### src/rtl/mem_arbiter.sv
// Data memory arbiter: shares one memory port between MEM-stage loads/stores and a debug port.
// Define MEM_ARB_STARVE_GUARD_EN to let debug preempt after STARVE_MAX pipeline grants.
module mem_arbiter #(
  parameter int WAIT_CYCLES = 2,
  parameter int STARVE_MAX  = 4
) (
  input  logic        clk,
  input  logic        rst_n,

  input  logic        pipe_mem_read_i,
  input  logic        pipe_mem_write_i,
  input  logic [1:0]  pipe_load_mode_i,
  input  logic [31:0] pipe_address_i,
  input  logic [31:0] pipe_write_data_i,
  output logic [31:0] pipe_read_data_o,
  output logic        pipe_stall_o,

  input  logic        dbg_req_i,
  input  logic        dbg_write_i,
  input  logic [31:0] dbg_address_i,
  input  logic [31:0] dbg_write_data_i,
  output logic [31:0] dbg_read_data_o,
  output logic        dbg_ack_o,

  output logic        mem_read_o,
  output logic        mem_write_o,
  output logic [1:0]  mem_load_mode_o,
  output logic [31:0] mem_address_o,
  output logic [31:0] mem_write_data_o,
  input  logic [31:0] mem_read_data_i
);

  localparam int CNT_W = (WAIT_CYCLES > 1) ? $clog2(WAIT_CYCLES) : 1;
  localparam logic [CNT_W-1:0] CNT_LOAD = CNT_W'(WAIT_CYCLES - 1);

  typedef enum logic [1:0] {
    IDLE,
    ACCESS,
    DONE
  } state_e;

  state_e            state_q;
  logic [CNT_W-1:0]  waitCnt_q;
  logic              ownerDbg_q;
  logic              isWrite_q;
  logic              memRead_q;
  logic              memWrite_q;
  logic [1:0]        memMode_q;
  logic [31:0]       memAddr_q;
  logic [31:0]       memWdata_q;
  logic [31:0]       pipeRdata_q;
  logic [31:0]       dbgRdata_q;

  logic              pipeReq;
  logic              forceDbg;
  logic              grantPipe;
  logic              grantDbg;

  assign pipeReq = pipe_mem_read_i | pipe_mem_write_i;

`ifdef MEM_ARB_STARVE_GUARD_EN
  localparam int STARVE_W = (STARVE_MAX > 0) ? $clog2(STARVE_MAX + 1) : 1;
  localparam logic [STARVE_W-1:0] STARVE_LIM = STARVE_W'(STARVE_MAX);

  logic [STARVE_W-1:0] starveCnt_q;
  logic [STARVE_W-1:0] starveCnt_d;

  assign forceDbg = dbg_req_i && (starveCnt_q >= STARVE_LIM);

  // Counts pipeline wins while debug is kept waiting; any debug grant starts over.
  always_comb begin
    starveCnt_d = starveCnt_q;
    if (grantDbg) begin
      starveCnt_d = '0;
    end else if (grantPipe && dbg_req_i && (starveCnt_q < STARVE_LIM)) begin
      starveCnt_d = starveCnt_q + STARVE_W'(1);
    end
  end

  always_ff @(posedge clk or negedge rst_n) begin
    if (!rst_n) begin
      starveCnt_q <= '0;
    end else begin
      starveCnt_q <= starveCnt_d;
    end
  end
`else
  assign forceDbg = 1'b0;
`endif

  always_comb begin
    grantPipe = 1'b0;
    grantDbg  = 1'b0;
    if (state_q == IDLE) begin
      if (dbg_req_i && (!pipeReq || forceDbg)) begin
        grantDbg = 1'b1;
      end else if (pipeReq) begin
        grantPipe = 1'b1;
      end
    end
  end

  // Strobes and the address/data bus come straight from these registers, so
  // requester inputs never reach the memory port combinationally.
  always_ff @(posedge clk or negedge rst_n) begin
    if (!rst_n) begin
      state_q     <= IDLE;
      waitCnt_q   <= '0;
      ownerDbg_q  <= 1'b0;
      isWrite_q   <= 1'b0;
      memRead_q   <= 1'b0;
      memWrite_q  <= 1'b0;
      memMode_q   <= 2'b00;
      memAddr_q   <= '0;
      memWdata_q  <= '0;
      pipeRdata_q <= '0;
      dbgRdata_q  <= '0;
    end else begin
      case (state_q)
        IDLE: begin
          if (grantDbg) begin
            ownerDbg_q <= 1'b1;
            isWrite_q  <= dbg_write_i;
            memRead_q  <= !dbg_write_i;
            memWrite_q <= dbg_write_i;
            memMode_q  <= 2'b00;
            memAddr_q  <= dbg_address_i;
            memWdata_q <= dbg_write_data_i;
            waitCnt_q  <= CNT_LOAD;
            state_q    <= ACCESS;
          end else if (grantPipe) begin
            // A store wins when the stage asserts both read and write.
            ownerDbg_q <= 1'b0;
            isWrite_q  <= pipe_mem_write_i;
            memRead_q  <= pipe_mem_read_i && !pipe_mem_write_i;
            memWrite_q <= pipe_mem_write_i;
            memMode_q  <= pipe_load_mode_i;
            memAddr_q  <= pipe_address_i;
            memWdata_q <= pipe_write_data_i;
            waitCnt_q  <= CNT_LOAD;
            state_q    <= ACCESS;
          end
        end
        ACCESS: begin
          if (waitCnt_q == '0) begin
            memRead_q  <= 1'b0;
            memWrite_q <= 1'b0;
            state_q    <= DONE;
            if (!isWrite_q) begin
              if (ownerDbg_q) begin
                dbgRdata_q <= mem_read_data_i;
              end else begin
                pipeRdata_q <= mem_read_data_i;
              end
            end
          end else begin
            waitCnt_q <= waitCnt_q - CNT_W'(1);
          end
        end
        DONE: begin
          state_q <= IDLE;
        end
        default: begin
          state_q <= IDLE;
        end
      endcase
    end
  end

  // Stall must rise in the very cycle a request appears, so it is the one
  // output decoded from inputs; reset forces it low regardless.
  assign pipe_stall_o = rst_n && pipeReq && !((state_q == DONE) && !ownerDbg_q);
  assign dbg_ack_o    = (state_q == DONE) && ownerDbg_q;

  assign pipe_read_data_o = pipeRdata_q;
  assign dbg_read_data_o  = dbgRdata_q;
  assign mem_read_o       = memRead_q;
  assign mem_write_o      = memWrite_q;
  assign mem_load_mode_o  = memMode_q;
  assign mem_address_o    = memAddr_q;
  assign mem_write_data_o = memWdata_q;

endmodule

### config.mk
export PLATFORM = ihp-sg13g2
export DESIGN_NAME = mem_arbiter
export DESIGN_NICKNAME = d
export VERILOG_FILES = /design/src/rtl/mem_arbiter.sv
export SDC_FILE = /design/constraint.sdc
export NUM_CORES = 1
export LEC_CHECK = 0
export BUFFER_PORTS_ARGS = -buffer_cell sg13g2_buf_1
export CAP_MARGIN = 20
export CORE_MARGIN = 20
export CORE_UTILIZATION = 45
export CTS_CLUSTER_DIAMETER = 200
export CTS_CLUSTER_SIZE = 4
export DETAILED_ROUTE_END_ITERATION = 10
export PLACE_DENSITY = 0.77
export SYNTH_ARGS = -nofsm -noshare
export SYNTH_HDL_FRONTEND = slang
export SYNTH_SLANG_ARGS = --single-unit
### constraint.sdc
create_clock -name clk -period 1.19 [get_ports clk]
set_input_delay 0.0595 -clock clk [delete_from_list [all_inputs] [get_ports clk]]
set_output_delay 0.0595 -clock clk [all_outputs]
set_load 0.02 [all_outputs]
==> flow_summary.json, run 1 <==
{
  "die_w_um": 202,
  "grt_remaining_overflow": 0,
  "start_util": 0.459,
  "antenna_found_initial": 0,
  "route.metal4.wl_um": 1580,
  "status": "finished, violations left",
  "fmax_mhz": 886,
  "drc": 0,
  "drv_cap": 0,
  "layout.nets": 1321,
  "avgSynthCellArea_um2": 19.5,
  "criticalPathCategory": "register to register",
  "power.density_nw_per_um2": 1200,
  "vias": 6387,
  "ys_warn_count": 1,
  "first_iter_violations": 418,
  "drv_fanout": 1,
  "dieHeight_um": 202,
  "multi_input_area_um2": 3940,
  "nWellTaps": 0,
  "boundaryPins": 302,
  "layout_min_cycle_time_ns": 1.13,
  "ant_nets": 0,
  "min_path_type": "input port to async pin",
  "finalSetupTns_ns": 0,
  "layout-drive-gt1-share": 0.0793,
  "diodes": 0,
  "p_total_uw": 22200,
  "seqPwrFrac": 0.457,
  "insertion_delay_ns": 0.38,
  "placed_area_um2": 14400,
  "dp_hpwl_um": 23700,
  "grt_max_degree": 17,
  "synth_nets": 770,
  "worstSetupEndpointType": "register",
  "cts_root_buffer": "buf_8",
  "routed-wl-metal3_um": 15700,
  "critPathMaxFanout": 8,
  "fin_crit_sh": 0.948,
  "start_kind": "register",
  "cp.arrival_ns": 1.39,
  "rows": 42,
  "grt_pass1_vias": 6766,
  "comb_power_share": 0.287,
  "cts_buffer_depth": 3,
  "coreArea_um2": 25600,
  "cp.required_ns": 1.45,
  "htree_levels": 5,
  "setup_viol": 0,
  "clock_skew_ns": 0.0287,
  "postCtsSetupBuffers": 0,
  "vdd_ir_drop_max_mv": 9.90,
  "numCtsBuffers": 49,
  "vias_per_cell": 5.51,
  "clk_pin_slew_ns": 0.02,
  "finalMaxSlewViolations": 0,
  "routabilityCongestion": 0.632,
  "worst_slew_margin_rel": 0.908,
  "cellLeakagePower_uw": 0.643,
  "final_area_um2": 18500,
  "register_area_um2": 6710,
  "grt_pass1_wl_um": 51800,
  "yosys_register_bits": 137,
  "fin_util": 0.721,
  "synth_cell_types": 21,
  "nFillCells": 1018,
  "die-area_um2": 40600,
  "p_switching_uw": 6190,
  "drt-total-wl_um": 35400,
  "syn-instance-count": 602,
  "cts_tree": "built",
  "cts.sinks": 137,
  "p_int_uw": 16000,
  "portBuffers": 301,
  "wire_per_inst_um": 30.6,
  "area_delta_synth_final_pct": 57.2,
  "grtUsageTotal": 0.115,
  "hold_viol_final": 0,
  "ys_seq_area_frac": 0.572,
  "p_clk_frac": 0.256,
  "violations": "fanout limit",
  "tightest_slew_ns": 0.230,
  "wl_metal2_um": 18100,
  "synth_area_um2": 11700,
  "dr.pass1.iters": 4,
  "r2r_cells": 4,
  "swShare": 0.279,
  "rsz0062_at_grt": "false"
}
## synthesized netlist by cell type
cell / n / area share
nand3b_1: 1 / 0.0011
mux2_1: 128 / 0.20
buf_1: 25 / 0.015
a21o_1: 1 / 0.0011
o21ai_1: 9 / 0.0070
inv_1: 136 / 0.063
and2_1: 1 / 0.00077
nand2b_1: 2 / 0.0015
nand2_1: 1 / 0.00062
nand3_1: 2 / 0.0015
nor2_1: 4 / 0.0025
or2_1: 3 / 0.0023
or4_1: 1 / 0.0012
nor3_1: 5 / 0.0039
buf_4: 2 / 0.0025
buf_2: 9 / 0.0070
nor4_2: 1 / 0.0019
dfrbpq_1: 137 / 0.57
nor2b_1: 65 / 0.050
a22oi_1: 66 / 0.061
buf_8: 3 / 0.0060
## final timing paths
| path | from | end | slack [ns] |
|---|---|---|---|
| worst max-delay path | state_q[0]$_DFFE_PN0P_ | dbg_read_data_o[23]$_DFFE_PN0P_ | 0.06 |
| worst min-delay path | rst_n | mem_address_o[29]$_DFFE_PN0P_ | 0.02 |
| worst max register to register | state_q[0]$_DFFE_PN0P_ | dbg_read_data_o[23]$_DFFE_PN0P_ | 0.06 |
| worst min register to register | mem_address_o[25]$_DFFE_PN0P_ | mem_address_o[25]$_DFFE_PN0P_ | 0.29 |
| max in group asynchronous | rst_n | mem_address_o[9]$_DFFE_PN0P_ | 0.72 |
| min in group clk | dbg_write_data_i[25] | mem_write_data_o[25]$_DFFE_PN0P_ | 0.02 |
## power groups by stage
stage	combinational, uW	sequential (uW)	clock (uW)
detailed placement	5840	10100	0
finish	6380	10100	5700
floorplan	2230	11200	0
global placement	5720	10100	0
CTS	6210	10100	5710
global route	6840	10300	5980
## layout by cell type, fill, tap and decap left out
cell,n
nor4_2,1
and2_1,1
buf_16,16
dfrbpq_1,137
inv_1,145
nand2b_1,2
or4_1,1
nor2_2,2
nand3_1,2
nand2_1,1
buf_4,4
buf_8,42
or2_1,3
nor2b_1,65
nor2_1,2
a22oi_1,66
buf_2,27
a21o_1,1
mux2_1,128
dlygate4sd3_1,152
buf_1,347
o21ai_1,9
nand3b_1,1
nor3_1,5
## worst max-delay path, cell delays in order, from the launching register on
cell and delay (ns):
dfrbpq_1 0.24, nand2b_1 0.12, or4_1 0.31, buf_2 0.19, mux2_1 0.16
## sequential cells by signal, indices dropped and copies added (netlist names)
register          cells
isWrite_q             1
ownerDbg_q            1
pipe_read_data_o     32
mem_read_o            1
mem_write_data_o     32
mem_load_mode_o       2
mem_address_o        32
state_q               2
mem_write_o           1
dbg_read_data_o      32
waitCnt_q             1
## repair_timing
action,in CTS,in global routing
endpoints found under the hold margin,132,0
gates resized for setup,0,6
hold buffers,152,0
setup endpoints to repair,0,26
## cell families (layout without fill, tap and decap cells)
logic type	after synthesis	after routing	share of synthesized area
compound gates	76	76	0.0690
simple gates	86	86	0.0675
mux	128	128	0.198
buf+inv	175	733	0.0940
flops	137	137	0.572
## through the flow
step	worst slack (ns)	std cells	hold slack [ns]
after floorplan	0.0907	602	0.157
after global placement	0.0566	950	0.248
after detailed placement	0.0495	951	0.256
after CTS	0.0507	1161	0.000288
after global routing	0.0113	1160	0.00511
final	0.0613	1160	0.0153
## per-layer routing
| metal | global-route usage | share of wire | vias to the layer above |
|---|---|---|---|
| Metal1 | - | - | 3178 |
| Metal2 | 0.289 | 0.51 | 2980 |
| Metal3 | 0.178 | 0.44 | 224 |
| Metal4 | 0.00618 | 0.045 | 5 |
| Metal5 | 0 | 0.00025 | - |
## area by class of cell
cell class	count	area share
sequential	137	0.364
timing repair buffer	539	0.299
multi-input combinational	290	0.213
clock buffer	49	0.0815
inverter	136	0.0401
clock inverter	9	0.00265
No activity file was read; power rests on OpenSTA's default activity.
==> inputs of run 2 (changes only) <==
- clock period: 1.19 -> 1.3 ns (I/O delays scaled with it)
==> run 2 against run 1 <==
Against the previous run: the flow still finishes with violations (fanout limit); power down 9.0%; critical path depth up 4; sequential power down 8%; clock power down 8.9%; utilization down 0.28 points; first-iteration DRC count down 18%.
==> flow_summary.json, run 2 (synthesized netlist as in run 1, its figures left out) <==
{
  "status": "finished, violations left",
  "area_delta_synth_final_pct": 56.6,
  "htree_levels": 5,
  "fin_crit_sh": 0.914,
  "layout-drive-gt1-share": 0.0725,
  "rsz0062_at_grt": "false",
  "start_kind": "input port",
  "hold_viol_final": 0,
  "vdd_ir_drop_max_mv": 12.7,
  "die_w_um": 202,
  "rows": 42,
  "instances_no_fill": 1159,
  "layout_common_cells": "buf_1, dlygate4sd3_1, inv_1, dfrbpq_1, mux2_1",
  "cp.required_ns": 1.53,
  "worst_slew_margin_rel": 0.903,
  "path_cells": "buf_1 > buf_1 > buf_1 > buf_1 > nor2b_1 > mux2_1 > dlygate4sd3_1 > a22oi_1",
  "fmax_mhz": 841,
  "diodes": 0,
  "insertion_delay_ns": 0.37,
  "setup_viol": 0,
  "dp_cells": 953,
  "layout_min_cycle_time_ns": 1.19,
  "antenna_found_initial": 0,
  "postCtsSetupBuffers": 0,
  "grt_remaining_overflow": 0,
  "p_total_uw": 20200,
  "grt_pass1_wl_um": 51700,
  "cts.sinks": 137,
  "power.density_nw_per_um2": 1100,
  "wire_per_inst_um": 30.7,
  "crit_path_top_delay_cell": "dlygate4sd3_1",
  "grtUsageTotal": 0.116,
  "drv_cap": 0,
  "vias_per_cell": 5.53,
  "vias": 6408,
  "cts_buffer_depth": 3,
  "drv_fanout": 1,
  "first_iter_violations": 343,
  "ant_nets": 0,
  "cp.arrival_ns": 1.42,
  "finalMaxSlewViolations": 0,
  "worstSetupEndpointType": "register",
  "nWellTaps": 0,
  "clk_pin_slew_ns": 0.02,
  "dieHeight_um": 202,
  "die-area_um2": 40600,
  "cellLeakagePower_uw": 0.650,
  "layout.nets": 1320,
  "finalSetupTns_ns": 0,
  "numCtsBuffers": 49,
  "criticalPathCategory": "input port to register",
  "slowest_delay_ns": 0.37,
  "drc": 0,
  "dr.pass1.iters": 5,
  "crit_top_cell": "buf_1",
  "grt_max_degree": 17,
  "drt-total-wl_um": 35600,
  "coreArea_um2": 25600,
  "critPathMaxFanout": 8,
  "portBuffers": 301,
  "clock_skew_ns": 0.00890,
  "boundaryPins": 302,
  "cts_root_buffer": "buf_8",
  "final_common_cell": "buf_1",
  "routabilityCongestion": 0.627,
  "cts_tree": "built",
  "tightest_slew_ns": 0.243,
  "dp_hpwl_um": 23900,
  "violations": "fanout limit",
  "min_path_type": "input port to register",
  "start_util": 0.459,
  "grt_pass1_vias": 6668
}
==> run 2: through the flow <==
stage | utilization | hold slack [ns] | instance area [um^2] | setup slack, ns
finish | 0.718 | 0.0117 | 18400 | 0.111
global route | 0.718 | 0.00241 | 18400 | 0.0333
CTS | 0.718 | 0.000381 | 18400 | 0.111
detailed placement | 0.563 | 0.248 | 14400 | 0.0836
global placement | 0.563 | 0.252 | 14400 | 0.0922
floorplan | - | 0.162 | 11700 | 0.201
==> run 2: final cells by class <==
cell class | instances | area [um^2]
Sequential cell | 137 | 6710
Clock buffer | 49 | 1500
Inverter | 136 | 740
Clock inverter | 9 | 49.0
Fill cell | 999 | 7220
Timing Repair Buffer | 538 | 5450
Multi-Input combinational cell | 290 | 3930
==> run 2: worst max-delay path, delay by kind of cell <==
family / cells / cell delay, ns
simple gates: 1 / 0.15
compound gates: 1 / 0.07
mux: 1 / 0.10
buf+inv: 5 / 1.03
==> run 2: routing by layer <==
metal / GRT usage / up-vias / wire length, um
Metal1: - / 3182 / -
Metal2: 0.293 / 3020 / 18200
Metal3: 0.174 / 206 / 15600
Metal4: 0.00883 / 0 / 1800
Metal5: 0 / - / 0
==> run 2: timing repair <==
action,CTS,global route
resized for setup,0,1
endpoints found under the setup margin,0,4
hold endpoints to repair,132,0
hold buffers,148,0
==> run 2: path summary, 6_finish.rpt <==
kind | slack (ns) | endpoint | from | depth (start not counted)
max | 0.11 | mem_address_o[26]$_DFFE_PN0P_ | dbg_req_i | 8
min reg2reg | 0.29 | mem_address_o[3]$_DFFE_PN0P_ | mem_address_o[3]$_DFFE_PN0P_ | 2
min | 0.01 | mem_address_o[9]$_DFFE_PN0P_ | pipe_address_i[9] | 4
max reg2reg | 0.12 | dbg_read_data_o[21]$_DFFE_PN0P_ | state_q[0]$_DFFE_PN0P_ | 4
min in group asynchronous | 0.07 | pipe_read_data_o[5]$_DFFE_PN0P_ | rst_n | 1
max in group asynchronous | 0.83 | pipe_read_data_o[23]$_DFFE_PN0P_ | rst_n | 3
==> run 2: where the power goes <==
group | switching, uW | total, uW | internal, uW
Clock | 1520 | 5190 | 3660
Sequential | 740 | 9270 | 8530
Combinational | 3340 | 5750 | 2410
Total | 5600 | 20200 | 14600
==> inputs of run 3 (changes only) <==
- PLACE_DENSITY: 0.77 -> default
- PLACE_DENSITY_LB_ADDON: default -> 0.3
==> run 3 against run 2 <==
Against the previous run: the flow still finishes with violations (fanout limit); clock skew up 0.0018 ns; final area about the same; first-iteration DRC count up 0.29%; global-route usage down 0.65 points; utilization about the same; cell count down 0.35%; routed wire length down 5.0%; sequential power down 0.4%; flip-flop and latch count unchanged.
==> flow_summary.json, run 3 (synthesized netlist as in run 1, its figures left out) <==
{
  "die_w_um": 202,
  "violations": "fanout limit",
  "min_path_type": "input port to register",
  "finalSetupTns_ns": 0,
  "wire_per_inst_um": 29.2,
  "multi_input_area_um2": 3930,
  "insertion_delay_ns": 0.37,
  "coreArea_um2": 25600,
  "cts_root_buffer": "buf_8",
  "final_area_um2": 18400,
  "worst_slew_margin_rel": 0.904,
  "seqPwrFrac": 0.460,
  "antenna_found_initial": 0,
  "fmax_mhz": 866,
  "swShare": 0.274,
  "placed_area_um2": 14400,
  "reg2reg_slack_ns": 0.15,
  "cts.sinks": 137,
  "numCtsBuffers": 49,
  "drc": 0,
  "register_area_um2": 6710,
  "start_kind": "input port",
  "fin_crit_sh": 0.888,
  "cp.arrival_ns": 1.38,
  "routed-wl-metal3_um": 14900,
  "grt_pass1_wl_um": 49200,
  "final.setup.worst_slack_ns": 0.146,
  "portBuffers": 301,
  "hold_path_end": "isWrite_q$_DFFE_PN0P_",
  "postCtsSetupBuffers": 0,
  "final_common_cell": "buf_1",
  "tightest_slew_ns": 0.240,
  "routabilityCongestion": 0.617,
  "r2r_cells": 6,
  "grt_pass1_vias": 6602,
  "wl_metal2_um": 17700,
  "clock_skew_ns": 0.0107,
  "rsz0062_at_grt": "false",
  "grt_max_degree": 17,
  "hold_viol_final": 0,
  "drt-total-wl_um": 33800,
  "rows": 42,
  "area_delta_synth_final_pct": 56.6,
  "dr.pass1.iters": 4,
  "dpl_worst_slack_ns": 0.158,
  "first_iter_violations": 344,
  "cellLeakagePower_uw": 0.641,
  "drv_fanout": 1,
  "worstSetupEndpointType": "register",
  "nWellTaps": 0,
  "htree_levels": 5,
  "layout.nets": 1316,
  "criticalPathCategory": "input port to register",
  "vias_per_cell": 5.39,
  "drv_cap": 0,
  "cts_buffer_depth": 3,
  "nFillCells": 1049,
  "finalMaxSlewViolations": 0,
  "p_int_uw": 14600,
  "vdd_ir_drop_max_mv": 12.5,
  "p_switching_uw": 5510,
  "hold_depth": 3,
  "hp-start": "pipe_mem_read_i",
  "worstReg2RegStart": "state_q[0]$_DFFE_PN0P_",
  "route.metal4.wl_um": 1180,
  "start_util": 0.459,
  "layout_min_cycle_time_ns": 1.15,
  "dp_hpwl_um": 23200,
  "clk_pin_slew_ns": 0.02,
  "cts_tree": "built",
  "maxUsedRoutingLayer": "Metal5",
  "dieHeight_um": 202,
  "ant_nets": 0,
  "critPathMaxFanout": 8,
  "status": "finished, violations left",
  "setup_viol": 0,
  "reg2reg_to": "mem_address_o[12]$_DFFE_PN0P_",
  "instances_no_fill": 1155,
  "grtUsageTotal": 0.109,
  "fin_util": 0.718,
  "grt_remaining_overflow": 0,
  "layout_common_cells": "buf_1, dlygate4sd3_1, inv_1, dfrbpq_1, mux2_1",
  "cp.required_ns": 1.53,
  "boundaryPins": 302,
  "p_clk_frac": 0.258,
  "comb_power_share": 0.282,
  "diodes": 0,
  "power.density_nw_per_um2": 1090,
  "vias": 6230,
  "die-area_um2": 40600,
  "layout-drive-gt1-share": 0.0693,
  "dp_cells": 945
}
## run 3: area by class of cell
class | count | share of cell area
clock buffer | 49 | 0.0818
multi-input combinational | 290 | 0.214
clock inverter | 9 | 0.00266
sequential | 137 | 0.365
timing repair buffer | 534 | 0.297
inverter | 136 | 0.0403
## run 3: repair_timing
item / CTS / global route
hold buffers: 152 / 0
resized for setup: 0 / 0
hold endpoints to repair: 133 / 0
## run 3: metal layers
layer / global-route usage / vias to the layer above
Metal1: - / 3178
Metal2: 0.278 / 2886
Metal3: 0.167 / 164
Metal4: 0.00397 / 2
Metal5: 0 / -
## run 3: worst max-delay path: stages
cell and delay (ns):
buf_1 0.10, nor2_1 0.15, buf_2 0.20, buf_2 0.17, mux2_1 0.18, dlygate4sd3_1 0.40
a22oi_1 0.10
## run 3: worst max path at each step
| stage | start | to | slack [ns] |
|---|---|---|---|
| after global placement | state_q[0]$_DFFE_PN0P_ | dbg_read_data_o[8]$_DFFE_PN0P_ | 0.19 |
| after CTS | state_q[0]$_DFFE_PN0P_ | dbg_read_data_o[26]$_DFFE_PN0P_ | 0.17 |
| final | pipe_mem_read_i | mem_write_data_o[9]$_DFFE_PN0P_ | 0.15 |
| after global routing | dbg_req_i | mem_write_data_o[21]$_DFFE_PN0P_ | 0.08 |
| after detailed placement | dbg_req_i | mem_address_o[11]$_DFFE_PN0P_ | 0.16 |
| after floorplan | state_q[1]$_DFFE_PN0P_ | pipe_read_data_o[10]$_DFFE_PN0P_ | 0.20 |
## run 3: per-stage QoR
stage	hold slack [ns]	total power, uW
after floorplan	0.162	12300
after global placement	0.228	14400
after detailed placement	0.232	14500
after CTS	0.00127	20000
after global routing	0.00928	20900
final	0.0100	20100
## run 3: power by group through the flow
stage	registers (uW)	logic, uW	clock network [uW]
final	9230	5660	5190
after global routing	9390	6110	5430
after CTS	9210	5610	5210
after detailed placement	9220	5270	0
after global placement	9200	5180	0
after floorplan	10200	2040	0
